## config.mk

```make
export PLATFORM = asap7
export DESIGN_NAME = lif_neuron
export DESIGN_NICKNAME = d
export VERILOG_FILES = /design/src/rtl/snn_pkg.sv /design/src/rtl/lif_leak_add.sv /design/src/rtl/lif_neuron.sv
export SDC_FILE = /design/constraint.sdc
export NUM_CORES = 1
export LEC_CHECK = 0
export BUFFER_PORTS_ARGS = -buffer_cell BUFx2_ASAP7_75t_R
export CORE_ASPECT_RATIO = 1.25
export CORE_MARGIN = 0.5
export CORE_UTILIZATION = 58
export CORNER = BC
export CTS_CLUSTER_DIAMETER = 5
export DETAILED_ROUTE_END_ITERATION = 10
export PLACE_DENSITY = 0.8
export SLEW_MARGIN = 20
export SYNTH_ARGS = -nofsm -noshare
export SYNTH_HDL_FRONTEND = slang
export SYNTH_SLANG_ARGS = --single-unit
```

## constraint.sdc

```tcl
# times in ps, capacitances in fF
create_clock -name clk -period 370 [get_ports clk]
set_clock_uncertainty 15 [all_clocks]
set_input_delay 74 -clock clk [delete_from_list [all_inputs] [get_ports clk]]
set_output_delay 74 -clock clk [all_outputs]
set_load 3 [all_outputs]
```

## src/rtl/snn_pkg.sv

```systemverilog
// Shared spiking-network definitions: neuron FSM states and the defaults
// common to the synapse activation bus and the LIF neuron.
package snn_pkg;

    typedef enum logic [1:0] {
        ST_INTEGRATE = 2'd0,
        ST_FIRE      = 2'd1,
        ST_REFRACT   = 2'd2
    } lif_state_e;

    localparam int SNN_WIDTH              = 8;
    localparam int SNN_DEF_THRESHOLD      = 200;
    localparam int SNN_DEF_LEAK_SHIFT     = 3;
    localparam int SNN_DEF_REFRACT_CYCLES = 4;
    localparam int SNN_REFRACT_CNT_W      = 8;

endpackage

```

## src/rtl/lif_leak_add.sv

```systemverilog
// Combinational membrane update: subtract the shift-based leak, add the
// synaptic activation, and clamp at full scale so the potential never wraps.
module lif_leak_add
    import snn_pkg::*;
#(
    parameter int WIDTH      = SNN_WIDTH,
    parameter int LEAK_SHIFT = SNN_DEF_LEAK_SHIFT
) (
    input  logic [WIDTH-1:0] membrane,
    input  logic [WIDTH-1:0] activation,
    output logic [WIDTH-1:0] v_next
);

    function automatic logic [WIDTH-1:0] sat_width(input logic [WIDTH:0] val);
        return val[WIDTH] ? {WIDTH{1'b1}} : val[WIDTH-1:0];
    endfunction

    logic [WIDTH-1:0] leak;
    logic [WIDTH:0]   sum_ext;

    // Leak is subtracted first, so the extra bit only ever carries overflow.
    always_comb begin
        leak    = membrane >> LEAK_SHIFT;
        sum_ext = {1'b0, membrane} - {1'b0, leak} + {1'b0, activation};
        v_next  = sat_width(sum_ext);
    end

endmodule

```

## src/rtl/lif_neuron.sv

```systemverilog
// Leaky integrate-and-fire neuron: integrates synaptic activation, fires a
// one-cycle spike on crossing threshold, then holds off for a refractory period.
module lif_neuron
    import snn_pkg::*;
#(
    parameter int WIDTH          = SNN_WIDTH,
    parameter int THRESHOLD      = SNN_DEF_THRESHOLD,
    parameter int LEAK_SHIFT     = SNN_DEF_LEAK_SHIFT,
    parameter int REFRACT_CYCLES = SNN_DEF_REFRACT_CYCLES,
    parameter int RESET_POT      = 0
) (
    input  logic             clk,
    input  logic             reset,
    input  logic             enable,
    input  logic [WIDTH-1:0] activation,
    output logic             spike,
    output logic             refractory,
    output logic [WIDTH-1:0] membrane
);

    localparam int CNT_W = SNN_REFRACT_CNT_W;
    localparam logic [WIDTH-1:0] RESET_POT_V = WIDTH'(RESET_POT);
    localparam logic [WIDTH-1:0] THRESHOLD_V = WIDTH'(THRESHOLD);
    localparam logic [CNT_W-1:0] REFRACT_V   = CNT_W'(REFRACT_CYCLES);

    lif_state_e       state_q, state_d;
    logic [WIDTH-1:0] membrane_q, membrane_d;
    logic [CNT_W-1:0] cnt_q, cnt_d;
    logic             spike_q, spike_d;
    logic             refractory_q, refractory_d;
    logic [WIDTH-1:0] v_next;

    lif_leak_add #(
        .WIDTH      (WIDTH),
        .LEAK_SHIFT (LEAK_SHIFT)
    ) u_leak_add (
        .membrane   (membrane_q),
        .activation (activation),
        .v_next     (v_next)
    );

    always_comb begin
        state_d    = state_q;
        membrane_d = membrane_q;
        cnt_d      = cnt_q;
        case (state_q)
            ST_INTEGRATE: begin
                if (enable) begin
                    membrane_d = v_next;
                    if (v_next >= THRESHOLD_V) state_d = ST_FIRE;
                end
            end
            ST_FIRE: begin
                membrane_d = RESET_POT_V;
                cnt_d      = REFRACT_V;
                state_d    = (REFRACT_V != '0) ? ST_REFRACT : ST_INTEGRATE;
            end
            ST_REFRACT: begin
                membrane_d = RESET_POT_V;
                cnt_d      = cnt_q - CNT_W'(1);
                // The count was loaded with the full period, so leaving at 1 gives exactly that many cycles.
                if (cnt_q <= CNT_W'(1)) state_d = ST_INTEGRATE;
            end
            default: begin
                state_d = ST_INTEGRATE;
            end
        endcase
        spike_d      = (state_d == ST_FIRE);
        refractory_d = (state_d == ST_REFRACT);
    end

    always_ff @(posedge clk or posedge reset) begin
        if (reset) begin
            state_q      <= ST_INTEGRATE;
            membrane_q   <= '0;
            cnt_q        <= '0;
            spike_q      <= 1'b0;
            refractory_q <= 1'b0;
        end else begin
            state_q      <= state_d;
            membrane_q   <= membrane_d;
            cnt_q        <= cnt_d;
            spike_q      <= spike_d;
            refractory_q <= refractory_d;
        end
    end

    assign spike      = spike_q;
    assign refractory = refractory_q;
    assign membrane   = membrane_q;

endmodule

```

==> results.md, run 1 <==
* Synthesized area per cell at 0.138 um2
* Remaining DRCs at 0
* Min Clock Period, post-route at 332 ps
* ANT cells at 0
* FMAX at 3.01 GHz
* Final RePlAce weighted congestion at 0.486
* Crit Path Category: register to register
* Post-synthesis compound-gate area fraction at 0.196
* Main combinational cell family by area after synthesis: simple AND/OR/NAND/NOR gates
* Maximum root-to-sink buffer count at 2
* Initial Utilization at 0.589
* CP max FO at 3
* Max IR drop VDD at 9000 uV
* Simple logic cell fraction of the synthesized area at 0.205
* WL final at 362 um
* M2 wire length at 115 um
* Clock-pin slew on the worst setup and hold paths at 22 ps
* WP data required at 375 ps
* Die outline width at 6.44 um
* Die Footprint at 50.3 um2
* Max Slew Vio Count at 0
* Cell area after synthesis at 21.5 um2
* Status: finished, final reports clean
* Post-synthesis adder-cell area fraction at 0.0876
* Fill count at 220
* Fin util at 0.690
* Hpwl dp at 296 um
* Worst setup SP type: register
* Area of the multi-input gates at 12.9 um2
* Slew headroom at 0.656
* CTS Buf Count at 3
* Post-CTS Hold Buffers at 0
* RSZ-0062 raised after global routing: no
* M3 wire len at 217 um
* Final hold violations at 0
* Via Count at 1514
* Sink Count at 18
* H-tree levels at 1
* Setup TNS at 0 ps
* DR vias/cell at 6.20
* Warnings from Yosys at 1
* Max_cap viols at 0
* GR Util All Layers at 0.0938
* Routed wl M4 at 16 um
* Count of final setup violators at 0
* PortBufs at 20
* Hold Crit Class: register to register
* DRT Pass-1 Iters at 2
* LEAKAGE at 0.0140 uW
* Nets at 213
* Post-CTS resize count at 0
* #FFs+latches synth at 18
* Clock root buffer: BUFx2
* Post-Syn Instances at 156
* Seq/Total Area, Yosys at 0.318
* Critical Path End Type: register
* FF/Latch Area at 6.82 um2
* Final period utilization at 0.898
* Share of cells above drive strength 1 at 0.397
* XOR/XNOR Fraction of Synth Area at 0.113
* Vias in the first global route at 1457
* Clock latency at the later pin of the worst-skew pair at 32 ps
* TritonCTS clock tree: done
* Die Y at 7.80 um
* P&R area growth vs syn at 17.2%
* P per Cell Area at 30900 mW/mm2
* CP Data Arrival Time at 337 ps
* Core Area at 36.5 um2
* GRT Residual Overflow at 0
* Slew @ Worst Pin at 110 ps
* # IOs at 21
* Initial drt markers at 71
* Synth cell types at 36
* Routed WL per cell at 1.48 um
* # Post-CTS Setup Buffers at 0
* Largest net degree at the start of global routing at 19
* Antenna violation net count after detailed routing at 0
* Wire length of the first global-routing pass at 596 um
* Placement Rows at 25
-- registers in the layout (all words and copies together) (netlist names) --
register / flops
cnt_q: 8
refractory: 1
spike: 1
membrane: 8
-- where the power goes --
group / internal [uW] / total, uW / switching, uW
clock network: 11.1 / 32.0 / 20.9
logic: 321 / 587 / 266
registers: 114 / 159 / 45.3
-- worst max-delay path, cell delays in order (launching register included) --
cell,delay [ps]
DFFASRHQNx1,41
INVx1,16
FAx1,53
FAx1,42
FAx1,28
AO221x1,32
AND2x4,17
MAJx2,19
AO221x1,25
XNOR2x1,12
OA22x2,18
-- logic make-up after synthesis --
group	after synthesis
simple gates	45
compound gates	35
buf+inv	31
flops	18
xor+xnor	15
fa+ha+maj	11
other cells	1
-- cells in the final DEF, fill, tap and decap left out, types with 4 or more instances in the layout --
| master | instances |
|---|---|
| BUFx2 | 23 |
| INVx1 | 22 |
| DFFASRHQNx1 | 18 |
| TIEHIx1 | 18 |
| XNOR2x2 | 9 |
| AND2x2 | 8 |
| OR3x1 | 8 |
| AND4x1 | 7 |
| AO21x1 | 7 |
| AO221x1 | 7 |
| FAx1 | 6 |
| AND3x1 | 5 |
| NAND2x1 | 5 |
| MAJx2 | 5 |
| OA21x2 | 5 |
| OR2x2 | 4 |
| XOR2x2 | 4 |
| OAI21x1 | 4 |
-- through the flow --
step	setup slack [ps]	cells	hold slack (ps)	instance area (um2)	power (uW)
global placement	14.7	241	33.9	24.9	737
global route	26.3	244	37.1	25.2	805
detailed placement	9.38	241	34.1	24.9	748
CTS	37.2	244	34.6	25.2	780
finish	37.8	244	34.9	25.2	779
floorplan	27.5	173	31.7	22.2	688
-- metal layers --
layer,global-route usage,vias up,part of all wire
M1,-,579,-
M2,0.179,852,0.32
M3,0.227,69,0.60
M4,0.0108,14,0.044
M5,0.0321,0,0.036
M6,0,0,0
M7,0,-,0
-- path summary, 6_finish.rpt --
path	cells after the start	end	start	slack [ps]
max	10	membrane[7]$_DFFE_PP0P_	membrane[1]$_DFFE_PP0P_	38
min reg2reg	1	cnt_q[7]$_DFFE_PP0P_	cnt_q[7]$_DFFE_PP0P_	35
max in group asynchronous	2	cnt_q[4]$_DFFE_PP0P_	reset	271
max reg2reg	10	membrane[7]$_DFFE_PP0P_	membrane[1]$_DFFE_PP0P_	38
min	1	cnt_q[7]$_DFFE_PP0P_	cnt_q[7]$_DFFE_PP0P_	35
min in group asynchronous	2	cnt_q[3]$_DFFE_PP0P_	reset	49
-- cell usage after synthesis, drive strengths merged --
cell type	n	area, um2
BUF	4	0.365
AO32	3	0.350
OA31	1	0.219
OA22	2	0.292
MAJ	5	0.656
OA21	5	0.510
AND5	1	0.117
OR3	8	0.700
AOI21	1	0.117
OAI21	4	0.467
XOR2	4	0.642
OR2	5	0.467
AO21	8	0.714
OR4	1	0.102
XNOR2	11	1.79
AND4	7	0.714
AND2	10	0.991
NAND2	5	0.437
NOR2	2	0.233
AOI211	1	0.175
FA	6	1.22
TIEHI	1	0.0437
INV	27	1.31
AND3	6	0.642
AO221	7	1.02
OA211	3	0.350
DFFASRHQN	18	6.82
-- final cells by class --
| class | count | area share |
|---|---|---|
| Multi-Input combinational cell | 106 | 0.514 |
| Sequential cell | 18 | 0.271 |
| Inverter | 27 | 0.0521 |
| Clock buffer | 3 | 0.00869 |
| Tie cell | 18 | 0.0313 |
| Tap cell | 50 | 0.0579 |
| Timing Repair Buffer | 22 | 0.0649 |
No activity file was read; power rests on OpenSTA's default activity.
==> run 2, diff against run 1 <==
--- a/config.mk
+++ b/config.mk
@@ -5,14 +5,14 @@
 export SDC_FILE = /design/constraint.sdc
 export NUM_CORES = 1
 export LEC_CHECK = 0
-export BUFFER_PORTS_ARGS = -buffer_cell BUFx2_ASAP7_75t_R
+export BUFFER_PORTS_ARGS = -buffer_cell BUFx4_ASAP7_75t_R
 export CORE_ASPECT_RATIO = 1.25
 export CORE_MARGIN = 0.5
-export CORE_UTILIZATION = 58
+export CORE_UTILIZATION = 53
 export CORNER = BC
 export CTS_CLUSTER_DIAMETER = 5
 export DETAILED_ROUTE_END_ITERATION = 10
-export PLACE_DENSITY = 0.8
+export PLACE_DENSITY = 0.74
 export SLEW_MARGIN = 20
 export SYNTH_ARGS = -nofsm -noshare
 export SYNTH_HDL_FRONTEND = slang
==> results.md, run 2 (synthesis results as in run 1) <==
* Clock-pin slew on the worst setup and hold paths at 22 ps (about the same)
* Initial Utilization at 0.545 (-0.0444)
* Clock Power Share at 0.057 (+0.016)
* Die outline width at 6.69 um (+3.9%)
* Switching share of total power at 0.414 (-0.0128)
* Hpwl dp at 300 um (+1.5%)
* Most common cell after layout, fill and taps aside: INVx1
* Final WS setup at 38.0 ps (+0.280 ps)
* Final period utilization at 0.897 (about the same)
* P&R area growth vs syn at 21.0%
* WP data required at 376 ps (about the same)
* FMAX at 3.01 GHz (about the same)
* M3 wire len at 207 um (-4.6%)
* DR top layer: M5
* Slew headroom at 0.660 (+0.00387)
* CTS Buf Count at 3 (unchanged)
* PortBufs at 20 (unchanged)
* Share of cells above drive strength 1 at 0.400 (+0.00309)
* Tot Pwr at 804 uW (+3.2%)
* Max Slew Vio Count at 0 (unchanged)
* Fill count at 217 (-1.4%)
* Via Count at 1511 (-0.20%)
* Worst setup SP type: register
* Nets at 213 (unchanged)
* Post-CTS Hold Buffers at 0 (unchanged)
* Most frequent cells in the layout: INVx1, BUFx4, DFFASRHQNx1, TIEHIx1, XNOR2x2
* Hold Crit Depth at 1 (unchanged)
* Final RePlAce weighted congestion at 0.506 (+4.2%)
* LEAKAGE at 0.0147 uW (+5.4%)
* DR vias/cell at 6.12 (-1.4%)
* Area of the multi-input gates at 12.9 um2 (unchanged)
* Critical Path End Type: register
* Clock latency at the later pin of the worst-skew pair at 33 ps (about the same)
* Comb pwr share at 0.745 (-0.009)
* # Post-CTS Setup Buffers at 0 (unchanged)
* Seq pwr share at 0.198 (-0.007)
* RSZ-0062 raised after global routing: no
* Count of final setup violators at 0 (unchanged)
* Crit Path Category: register to register
* CP Data Arrival Time at 337 ps (about the same)
* Max_cap viols at 0 (unchanged)
* Wire length of the first global-routing pass at 627 um (+5.2%)
* # IOs at 21 (unchanged)
* Remaining DRCs at 0 (unchanged)
* Clock root buffer: BUFx2
* Internal Pwr Total at 471 uW (+5.5%)
* TritonCTS clock tree: done
* Post-CTS resize count at 0 (unchanged)
* DRT Pass-1 Iters at 2 (unchanged)
* Sink Count at 18 (unchanged)
* Die Footprint at 54.3 um2 (+8.1%)
* Routed WL per cell at 1.47 um (-1.2%)
* Min Clock Period, post-route at 332 ps (-0.279 ps)
* Worst R2R Path Depth at 10 (unchanged)
* Setup TNS at 0 ps (unchanged)
* Largest net degree at the start of global routing at 19 (unchanged)
* WL final at 362 um (unchanged)
* M2 wire length at 122 um (+6.1%)
* FF/Latch Area at 6.82 um2 (unchanged)
* Die Y at 8.12 um (+4.0%)
* Status: finished, final reports clean
* Placement Rows at 26 (+4.0%)
* P per Cell Area at 30900 mW/mm2 (about the same)
* P_sw at 333 uW (+0.11%)
* Vias in the first global route at 1548 (+6.2%)
* ANT cells at 0 (unchanged)
* Slew @ Worst Pin at 109 ps (-1.24 ps)
* Routed wl M4 at 16 um (unchanged)
* Final hold slack at 36.3 ps (+1.42 ps)
* Hold Crit Class: register to register
* Maximum root-to-sink buffer count at 2 (unchanged)
* GRT Residual Overflow at 0 (unchanged)
* CP max FO at 3 (unchanged)
* Dpl cells at 243 (+0.83%)
* Core Area at 39.4 um2 (+8.2%)
* Post-place setup slack at 5.52 ps (-3.86 ps)
* GR Util All Layers at 0.0900 (-0.00383)
* Final hold violations at 0 (unchanged)
* Max IR drop VDD at 11000 uV (+22%)
* Initial drt markers at 28 (-61%)
* Antenna violation net count after detailed routing at 0 (unchanged)
* H-tree levels at 1 (unchanged)
* Fin cells at 247 (+1.2%)
## run 2: critical path: stages, from the launching register on
cell and delay (ps):
DFFASRHQNx1 41, INVx1 17, FAx1 54, FAx1 42, FAx1 28, AO221x1 32, AND3x1 15, OA211x2 21
AO221x1 25, XNOR2x1 12, AO21x2 16
## run 2: cell type report
class,instances,area share
clock buffers,4,0.0152
repair buffers,22,0.0853
tie cells,18,0.0303
multi-input cells,106,0.498
inverters,27,0.0505
flip-flops and latches,18,0.263
well taps,52,0.0584
## run 2: final timing paths
kind / start / endpoint / slack [ps]
max reg2reg: membrane[1]$_DFFE_PP0P_ / spike$_DFF_PP0_ / 38
min: cnt_q[7]$_DFFE_PP0P_ / cnt_q[7]$_DFFE_PP0P_ / 36
min reg2reg: cnt_q[7]$_DFFE_PP0P_ / cnt_q[7]$_DFFE_PP0P_ / 36
max: membrane[1]$_DFFE_PP0P_ / spike$_DFF_PP0_ / 38
max in group asynchronous: reset / membrane[6]$_DFFE_PP0P_ / 267
min in group asynchronous: reset / membrane[2]$_DFFE_PP0P_ / 52
## run 2: per-layer routing
| metal | global-route usage | vias up |
|---|---|---|
| M4 | 0.0105 | 16 |
| M1 | - | 581 |
| M3 | 0.201 | 49 |
| M2 | 0.182 | 865 |
| M7 | 0 | - |
| M5 | 0.0392 | 0 |
| M6 | 0 | 0 |
## run 2: power by group through the flow
stage	Clock (uW)	Combinational [uW]	Sequential, uW
final	45.6	599	159
after global routing	48.9	623	162
after CTS	46.4	601	159
after detailed placement	0	601	161
after global placement	0	591	160
after floorplan	0	537	151
## run 2: stage by stage
stage               area [um2]  utilization
floorplan                 22.2            -
global placement          25.6        0.649
detailed placement        25.6        0.649
CTS                       26.0        0.659
global route              26.0        0.659
finish                    26.0        0.659
==> run 3, diff against run 2 <==
--- a/config.mk
+++ b/config.mk
@@ -5,6 +5,7 @@
 export SDC_FILE = /design/constraint.sdc
 export NUM_CORES = 1
 export LEC_CHECK = 0
+export ABC_AREA = 1
 export BUFFER_PORTS_ARGS = -buffer_cell BUFx4_ASAP7_75t_R
 export CORE_ASPECT_RATIO = 1.25
 export CORE_MARGIN = 0.5
@@ -12,7 +13,7 @@
 export CORNER = BC
 export CTS_CLUSTER_DIAMETER = 5
 export DETAILED_ROUTE_END_ITERATION = 10
-export PLACE_DENSITY = 0.74
+export PLACE_DENSITY = 0.75
 export SLEW_MARGIN = 20
 export SYNTH_ARGS = -nofsm -noshare
 export SYNTH_HDL_FRONTEND = slang
==> results.md, run 3 <==
* Synth Flop Type: DFFASRHQNx1
* Final Cell Area at 25.7 um2 (-1.0%)
* #FFs+latches synth at 18 (unchanged)
* Post-synth top area cell: DFFASRHQNx1
* Critical Path End Type: register
* Reg2reg end: spike$_DFF_PP0_
* Post-synth ARST share at 1.00 (unchanged)
* M3 wire len at 202 um (-2.4%)
* Count of final setup violators at 0 (unchanged)
* DR vias/cell at 5.49 (-10%)
* Core Area at 37.5 um2 (-4.8%)
* Most frequent cells in the layout: INVx1, BUFx4, DFFASRHQNx1, TIEHIx1, NOR2x1
* Final hold slack at 23.4 ps (-13.0 ps)
* Maximum root-to-sink buffer count at 2 (unchanged)
* WL final at 347 um (-4.1%)
* CP max FO at 4 (+1)
* Fill count at 229 (+5.5%)
* Remaining DRCs at 0 (unchanged)
* H-tree levels at 1 (unchanged)
* Reg2Reg Setup Slack at 49 ps (+11 ps)
* Most frequent cell after synthesis: INVx1
* DRT Pass-1 Iters at 2 (unchanged)
* Hpwl dp at 305 um (+1.5%)
* Area contributors post-synth: DFFASRHQNx1, OAI21x1, NOR2x1, AO21x1, NAND2x1
* M2 wire length at 119 um (-2.5%)
* # IOs at 21 (unchanged)
* Final RePlAce weighted congestion at 0.491 (-3.0%)
* Initial drt markers at 4 (-86%)
* Synthesized area per cell at 0.128 um2 (-7.2%)
* Fin cells at 256 (+3.6%)
* Initial Utilization at 0.562 (+0.0168)
* Clock latency at the later pin of the worst-skew pair at 33 ps (about the same)
* Die Footprint at 53.5 um2 (-1.6%)
* P&R area growth vs syn at 22.0%
* Placement Rows at 25 (-3.8%)
* PortBufs at 20 (unchanged)
* Cell area after synthesis at 21.1 um2 (-1.8%)
* Slew @ Worst Pin at 111 ps (+2.03 ps)
* Hold path endpoint: membrane[1]$_DFFE_PP0P_
* GRT Residual Overflow at 0 (unchanged)
* Via Count at 1406 (-6.9%)
* Reg-to-reg startpoint: membrane[5]$_DFFE_PP0P_
* Synth cell types at 25 (-31%)
* Min Clock Period, post-route at 321 ps (-10.8 ps)
* Dpl cells at 252 (+3.7%)
* TritonCTS clock tree: done
* Sink Count at 18 (unchanged)
* Die outline width at 6.64 um (-0.78%)
* Slew headroom at 0.654 (-0.00634)
* Most instantiated cells after synthesis: INVx1, DFFASRHQNx1, NOR2x1
* Hold Crit Class: register to register
* Nets at 224 (+5.2%)
* ANT cells at 0 (unchanged)
* FMAX at 3.11 GHz (+3.4%)
* Worst R2R Path Depth at 10 (unchanged)
* Seq/Total Area, Yosys at 0.324 (+0.00593)
* Largest net degree at the start of global routing at 19 (unchanged)
* Post-synth top area share at 0.324 (+0.00593)
* Worst Hold Launch: membrane[1]$_DFFE_PP0P_
* Most common cell after layout, fill and taps aside: INVx1
* Wire length of the first global-routing pass at 605 um (-3.5%)
* Clock root buffer: BUFx2
* WP data required at 375 ps (about the same)
* Post-Syn Instances at 165 (+5.8%)
* # Post-CTS Setup Buffers at 0 (unchanged)
* Share of cells above drive strength 1 at 0.272 (-0.128)
* Routed wl M4 at 15 um (-6.3%)
* Die Y at 8.05 um (-0.80%)
* Warnings from Yosys at 1 (unchanged)
* Final period utilization at 0.868 (-0.0291)
* Post-CTS Hold Buffers at 0 (unchanged)
* RSZ-0062 raised after global routing: no
* Final hold violations at 0 (unchanged)
* CP Data Arrival Time at 326 ps (-11 ps)
* Crit Path Category: register to register
* Setup TNS at 0 ps (unchanged)
* Clock-pin slew on the worst setup and hold paths at 23 ps (about the same)
* Routed WL per cell at 1.36 um (-7.5%)
* Worst setup SP type: register
* Max_cap viols at 0 (unchanged)
* GR Util All Layers at 0.0898 (-0.000200)
* Antenna violation net count after detailed routing at 0 (unchanged)
* Status: finished, final reports clean
* Vias in the first global route at 1379 (-11%)
* Hold Crit Depth at 1 (unchanged)
* Post-CTS resize count at 0 (unchanged)
* Max Slew Vio Count at 0 (unchanged)
* Post-DP Area at 25.3 um2 (-1.0%)
* CTS Buf Count at 3 (unchanged)
## run 3: cell count changes after synthesis, moves of 8 or more
cell	before	now
AO21x1	7	15
NAND2x1	5	15
NOR2x1	1	16
OAI21x1	4	13
OR3x1	8	0
## run 3: final cells by class
type                       count  area (um2)  share of cell area
clock buffer                   4       0.394              0.0153
inverter                      35        1.69              0.0658
multi-input combinational    111        12.5               0.487
sequential                    18        6.82               0.265
tap                           50        1.46              0.0567
tie                           18       0.787              0.0306
timing repair buffer          20        2.04              0.0794
## run 3: cells by family after synthesis
logic type,after synthesis,synth area share
buffers and inverters,35,0.0802
other,1,0.00207
flip-flops,18,0.324
AO/OA/AOI/OAI,39,0.194
AND/OR/NAND/NOR,52,0.237
adder cells (fa/ha/maj),7,0.0643
XOR/XNOR,13,0.0996
## run 3: critical path: stages (launching register included)
cell	delay, ps
DFFASRHQNx1	64
INVx5	13
FAx1	73
FAx1	40
OAI21x1	19
AOI21x1	12
OAI21x1	13
XNOR2x2	26
NAND2x1	10
NAND2x1	12
NOR2x2	7
## run 3: worst max-delay path by stage
stage,start,endpoint,slack [ps]
6_report,membrane[5]$_DFFE_PP0P_,spike$_DFF_PP0_,49
5_1_grt,membrane[5]$_DFFE_PP0P_,spike$_DFF_PP0_,34
4_1_cts,membrane[5]$_DFFE_PP0P_,spike$_DFF_PP0_,45
3_5_place_dp,activation[1],spike$_DFF_PP0_,19
3_3_place_gp,activation[1],spike$_DFF_PP0_,27
2_1_floorplan,activation[1],spike$_DFF_PP0_,55
## run 3: stage by stage
| step | utilization | setup slack (ps) |
|---|---|---|
| after floorplan | - | 55.2 |
| after global placement | 0.675 | 26.6 |
| after detailed placement | 0.675 | 19.4 |
| after CTS | 0.685 | 45.1 |
| after global routing | 0.685 | 34.5 |
| final | 0.685 | 48.8 |
## run 3: layer usage
| metal | global-route usage | share of wire | vias up |
|---|---|---|---|
| M5 | 0.0280 | 0.026 | 0 |
| M6 | 0 | 0 | 0 |
| M2 | 0.194 | 0.34 | 776 |
| M4 | 0.0121 | 0.043 | 12 |
| M3 | 0.198 | 0.58 | 54 |
| M1 | - | - | 564 |
| M7 | 0 | 0 | - |
Power of run 3 is left out: the tool's default activity adds up to more than one toggle a clock period on the data nets, which glitch-free logic cannot reach.
